==> src/rtl/elevator_controller.sv <==
// Four-floor elevator sequencer: latches calls, serves them in SCAN order,
// and times floor-to-floor travel and door dwell with one shared counter.
//
// state     | meaning
// ----------+------------------------------------------------
// IDLE      | car parked, door closed, choosing the next move
// MOVING    | car travelling one floor per TRAVEL_CYCLES
// DOOR_OPEN | car stopped, door open for DOOR_CYCLES
module elevator_controller #(
  parameter int TRAVEL_CYCLES = 100_000_000,
  parameter int DOOR_CYCLES   = 200_000_000
) (
  input  logic       clk,
  input  logic       rst_n,
  input  logic [3:0] callReq,
  output logic [1:0] floorSel,
  output logic       door,
  output logic       moving,
  output logic       dirUp,
  output logic [3:0] pending
);

  localparam int MAX_CYCLES = (TRAVEL_CYCLES > DOOR_CYCLES) ? TRAVEL_CYCLES : DOOR_CYCLES;
  localparam int CW = $clog2(MAX_CYCLES);
  localparam logic [CW-1:0] TRAVEL_TC = CW'(TRAVEL_CYCLES - 1);
  localparam logic [CW-1:0] DOOR_TC   = CW'(DOOR_CYCLES - 1);

  typedef enum logic [1:0] {IDLE, MOVING, DOOR_OPEN} state_t;

  state_t        state, state_nx;
  logic [CW-1:0] cnt, cnt_nx;
  logic [1:0]    floor_nx, step_floor;
  logic          dir_nx;
  logic [3:0]    clr, req_mask;
  logic [3:0]    above, below, ahead, behind, step_ahead;

  function automatic logic [3:0] mask_above(input logic [1:0] f);
    logic [3:0] m;
    for (int i = 0; i < 4; i++) m[i] = (i > int'(f));
    return m;
  endfunction

  function automatic logic [3:0] mask_below(input logic [1:0] f);
    logic [3:0] m;
    for (int i = 0; i < 4; i++) m[i] = (i < int'(f));
    return m;
  endfunction

  always_comb begin
    state_nx   = state;
    floor_nx   = floorSel;
    dir_nx     = dirUp;
    clr        = '0;
    req_mask   = '0;
    cnt_nx     = cnt + CW'(1);
    above      = pending & mask_above(floorSel);
    below      = pending & mask_below(floorSel);
    ahead      = dirUp ? above : below;
    behind     = dirUp ? below : above;
    step_floor = dirUp ? floorSel + 2'd1 : floorSel - 2'd1;
    // "ahead" as seen from the floor the car is about to reach
    step_ahead = pending & (dirUp ? mask_above(step_floor) : mask_below(step_floor));

    case (state)
      IDLE: begin
        cnt_nx = '0;
        if (pending[floorSel]) begin
          state_nx      = DOOR_OPEN;
          clr[floorSel] = 1'b1;
        end else if (|ahead) begin
          state_nx = MOVING;
        end else if (|behind) begin
          dir_nx   = ~dirUp;
          state_nx = MOVING;
        end
      end
      MOVING: begin
        if (cnt == TRAVEL_TC) begin
          cnt_nx   = '0;
          floor_nx = step_floor;
          if (pending[step_floor]) begin
            state_nx        = DOOR_OPEN;
            clr[step_floor] = 1'b1;
          end else if (!(|step_ahead)) begin
            state_nx = IDLE;
          end
        end
      end
      DOOR_OPEN: begin
        req_mask[floorSel] = 1'b1;
        if (cnt == DOOR_TC) begin
          cnt_nx   = '0;
          state_nx = IDLE;
        end
      end
      default: begin
        cnt_nx   = '0;
        state_nx = IDLE;
      end
    endcase
  end

  always_ff @(posedge clk) begin
    if (!rst_n) begin
      state    <= IDLE;
      cnt      <= '0;
      floorSel <= 2'd0;
      dirUp    <= 1'b1;
      pending  <= 4'b0000;
      door     <= 1'b0;
      moving   <= 1'b0;
    end else begin
      state    <= state_nx;
      cnt      <= cnt_nx;
      floorSel <= floor_nx;
      dirUp    <= dir_nx;
      pending  <= (pending | (callReq & ~req_mask)) & ~clr;
      door     <= (state_nx == DOOR_OPEN);
      moving   <= (state_nx == MOVING);
    end
  end

endmodule

==> config.mk <==
export PLATFORM = asap7
export DESIGN_NAME = elevator_controller
export DESIGN_NICKNAME = d
export VERILOG_FILES = /design/src/rtl/elevator_controller.sv
export SDC_FILE = /design/constraint.sdc
export NUM_CORES = 1
export LEC_CHECK = 0
export ABC_CLOCK_PERIOD_IN_PS = 711
export BUFFER_PORTS_ARGS = -buffer_cell BUFx2_ASAP7_75t_R
export CORE_MARGIN = 3
export CORE_UTILIZATION = 55
export CORNER = TC
export DETAILED_ROUTE_END_ITERATION = 8
export HOLD_SLACK_MARGIN = 3.0
export PLACE_DENSITY = 0.79
export SYNTH_ARGS = -nofsm -noshare
export SYNTH_HDL_FRONTEND = slang
export SYNTH_SLANG_ARGS = --single-unit
==> constraint.sdc <==
# times in ps, capacitances in fF
create_clock -name clk -period 711 [get_ports clk]
set_clock_uncertainty 5 [all_clocks]
set_input_delay 71.1 -clock clk [delete_from_list [all_inputs] [get_ports clk]]
set_output_delay 71.1 -clock clk [all_outputs]
set_load 5 [all_outputs]
Word-level counts from Yosys, hierarchy flattened
Index checks and enable logic that the tools add are counted. W data, S select, Z words.

Add/sub/neg operators: 3. Order comparisons: 16. Equality and inequality tests: 6. Muxes and demuxes: 28. Bitwise gates (word level): 11. Reduce and logical (&&, ||, !) cells: 8.

Operators by type and width (count): $mux W28 (2); $pmux W28 S2 (1); $add A28 B1 Y28 const B (1); $eq A28 B27 Y1 const B (1); $eq A28 B28 Y1 const B (1); $mux W4 (7); $and A4 B4 Y4 (4); $mux W2 (8); $reduce_or A4 Y1 (3); $gt A2 B2 Y1 const A (4); $lt A1 B2 Y1 const A (4); $not A4 Y4 (2); $pmux W4 S2 (1); $lt A2 B3 Y1 const B (2); $pmux W2 S3 (1); $and A4 B3 Y4 (1); $bmux W1 S2 (2); $demux W1 S2 (2); $eq A2 B1 Y1 const B (2); $eq A2 B2 Y1 const B (2); $ge A2 B1 Y1 const B (2); $gt A1 B2 Y1 const A (2); $lt A2 B2 Y1 const A (2); $mux W1 (4); other kinds (8) (11).

Register bits after elaboration: 39. Bits of input ports: 6. Output and inout port bits: 9. Logic and storage cells: 79.

Logic depth before layout (Yosys ltp)
Word-level depth: 11. Gate-level depth with buffers: 8. Mapped depth without buffers: 5.

Worst setup path after synthesis
Ideal clock, no wire load.

Path type: reg2reg. From: register cnt[0]. To: register cnt[21]. Setup time: 20.2 ps. Arrival time: 290.8 ps. Setup slack: 395.1 ps. Stages on the path, launching flop included: 8. Buffers on the path: 2. Period minus slack after synthesis: 315.9 ps. Cells stage by stage: DFFHQNx1 > OR4x1 > OR4x1 > BUFx3 > OR4x1 > BUFx3 > OAI21x1 > AND3x2.

Longest elaborated chain between the ends: 3. Elaborated cells between the ends (all ways): 6. Those cells by class: 1 x add/sub; 2 x eq/ne; 3 x mux.

Ends and longest elaborated chain: from (decl) (RTL line 31) `logic [CW-1:0] cnt, cnt_nx;`; from (signal assigned) (RTL line 114) `cnt <= cnt_nx;`; $add A28 B1 Y28, or another cell as far along (RTL line 55) `cnt_nx = cnt + CW'(1);`; $mux W28 (on tied branches) (RTL line 91, 78); $pmux W28 S2 (*) (RTL line 64) `case (state)`.

Mark *: on every way between the ends. The rest lies on a longest branch, timed or not. A chain may end at the register's enable or synchronous reset.

Worst setup path in the final report
From: register cnt[0]. To: register cnt[23].

Same word-level chain as after synthesis.

==> impl_metrics.toml <==
[timing]
drv_slew = 0
hold_ws_ps = 46.0
finalCriticalPeriod_ps = 426
max_slew.worst_pin.slew_ps = 207
final-setup-viol-count = 0
hold_viol_final = 0
fin_tns_setup_ps = 0
post-route-period-util_pct = 59.9
relSlewSlack_pct = 35.4
grt_setup_unrepaired = "no"
fmax_ghz = 2.35

[global_route]
grt_max_degree = 29
grt_pass1_wl_um = 866
grt.total_usage_pct = 3.55
grt_overflow_total = 0
grt_pass1_vias = 1893

[cts]
htreeDepth = 2
clkLatencyLatePin_ps = 51
cts_buffers = 5
holdBufCountCts = 0
cts_resized = 0
clock-sinks = 37
cts.root.buffer_cell = "BUFx2"
cts_setup_buffers = 0
clk_pin_slew_ps = 32
clockBufferDepth = 2
cts_tree = "done"

[run]
max-cap-violations = 0

[yosys]
synthArstFlopShare_pct = 0
synth_area_um2 = 31.1
synth_most_common_cell = "DFFHQNx1"
synth_compound_area_share_pct = 18.3
ys_top_cells_by_area = "DFFHQNx1 35%, NAND2x1 8.7%, OR4x1 6.9%"
netlist_top_cells_count = "37 x DFFHQNx1, 31 x NAND2x1, 21 x OR4x1"
synth-seq-cells = 37
syn_inst = 239
yosys.area_share.xor_xnor_pct = 4.13
syn_area_per_cell_um2 = 0.130
dominantRegCellSynth = "DFFHQNx1"
synth_comb_area_leader = "simple AND/OR/NAND/NOR gates"
yosysUniqueCellTypes = 26
syn-num-nets = 245
yosys_warnings = 1
yosys.area_share.simple_pct = 36.9
synth_top_area_share_pct = 34.7
synthAdderAreaFrac_pct = 0
yosysTopAreaCell = "DFFHQNx1"
seq_area_frac_synth_pct = 34.7

[setup_path]
cp_top_family = "compound AO/OA/AOI/OAI gates"
crit_slowest_cell = "AO22x1"
critPathMaxFanout = 28
crit_type = "reg2reg"
end_kind = "flop"
cpPeakStageDelay_ps = 96
required_ps = 754
critPathArrivalTime_ps = 469
critPathBufInv = 0
crit_chain = "OR4x1 -> OR3x1 -> OR5x1 -> AO22x1 -> OA211x2"
start_kind = "flop"

[floorplanning]
io_pins = 15
dieArea_um2 = 183
die_h_um = 13.5
rows = 26
start_util_pct = 59.4
core_area_um2 = 52.3
fp.dieW_um = 13.5

[run_status]
outcome = "completed"

[placement]
gp_congestion = 0.533
hpwl_um = 407
port_buffers = 14

[drt]
wl_per_cell_um = 1.82
vias = 2193
drtIter0Drc = 78
drcViolationCount = 0
dr.pass1.iters = 3
totalWireLength_um = 541
postRouteAntennaNets = 0
avgViaCountPerCell = 7.36

[finish]
antenna_cells = 0
final_net_count = 252
drive_gt1_share_pct = 34.6
fillers = 287
area_growth_pct = 5.72

[power_and_ir_drop]
leakage_nw = 29.1
power.density_mw_per_mm2 = 3570
peakVddDrop_v = 0.000979

[worst_hold_path]
min_path_type = "in2reg"
[worst paths after layout]
kind	slack, ps	end	cells after the start	startpoint
setup / recovery	285	cnt[23]	5	cnt[0]
hold / removal	46	floorSel[0]	2	rst_n
setup reg to reg	285	cnt[23]	5	cnt[0]
hold reg to reg	62	cnt[3]	2	cnt[3]
[area by class of cell]
class	count	area [um2]	area share [%]
Multi-Input combinational cell	176	18.5	56.2
Sequential cell	37	10.8	32.8
Tap cell	52	1.52	4.61
Timing Repair Buffer	14	1.02	3.10
Clock buffer	7	0.554	1.69
Inverter	12	0.525	1.60
[per-layer routing]
layer | up-vias | part of all wire (%) | wire length (um) | GRT usage [%]
M1 | 874 | - | - | -
M2 | 1177 | 42 | 227 | 8.75
M3 | 118 | 47 | 253 | 6.37
M4 | 24 | 8.1 | 44 | 1.14
M5 | 0 | 2.8 | 15 | 0.954
M6 | 0 | 0 | 0 | 0
M7 | - | 0 | 0 | 0
[metrics by stage]
stage	setup WS (ps)	instances	total power [mW]	instance area (um2)	util, %
after global placement	301	291	0.0900	32.3	61.8
after global routing	276	298	0.121	32.9	62.8
final	285	298	0.117	32.9	62.8
after floorplan	395	239	0.0886	31.1	-
after detailed placement	294	291	0.0901	32.3	61.8
after CTS	290	298	0.118	32.9	62.8
[report_power, final]
group / leakage (nW) / total (mW) / switching, mW / internal, mW
Combinational: 20.4 / 0.0208 / 0.0119 / 0.00886
Clock: 0.546 / 0.0299 / 0.0187 / 0.0111
Sequential: 8.14 / 0.0667 / 0.00303 / 0.0636
Total: 29.1 / 0.117 / 0.0337 / 0.0836
[worst reg2reg max path: stages (launching register included)]
cell	delay (ps)
DFFHQNx1	74
OR4x1	58
OR3x1	48
OR5x1	50
AO22x1	96
OA211x2	91
[state kept, by name, indices dropped and copies added (netlist names)]
register / count
dirUp: 1
cnt: 28
pending: 4
floorSel: 2
state: 1
door: 1
[cell usage in the layout (no fill, tap or decap)]
master	netlist	routed
DFFHQNx1	37	37
NAND2x1	31	31
OR4x1	21	21
BUFx2	8	20
OR3x1	15	15
AND3x2	15	15
OAI21x1	13	13
INVx1	12	12
OR2x2	12	12
OA211x2	11	11
AND3x1	10	10
AO21x1	7	7
OR5x1	6	6
AO22x1	6	6
XOR2x2	5	5
AND2x2	5	5
OA21x2	5	5
AND2x4	5	5
XNOR2x2	3	3
OA31x2	2	2
AOI21x1	2	2
AOI22x1	1	1
AO222x2	1	1
BUFx4f	1	1
[kinds of logic after synthesis]
kind of cell              count (synthesis)
and+or+nand+nor                         120
xor gates and xnor gates                  8
buffers and inverters                    26
AOI/OAI and AO/OA                        48
DFF                                      37
Note: power is estimated with default switching activity, not from simulation.
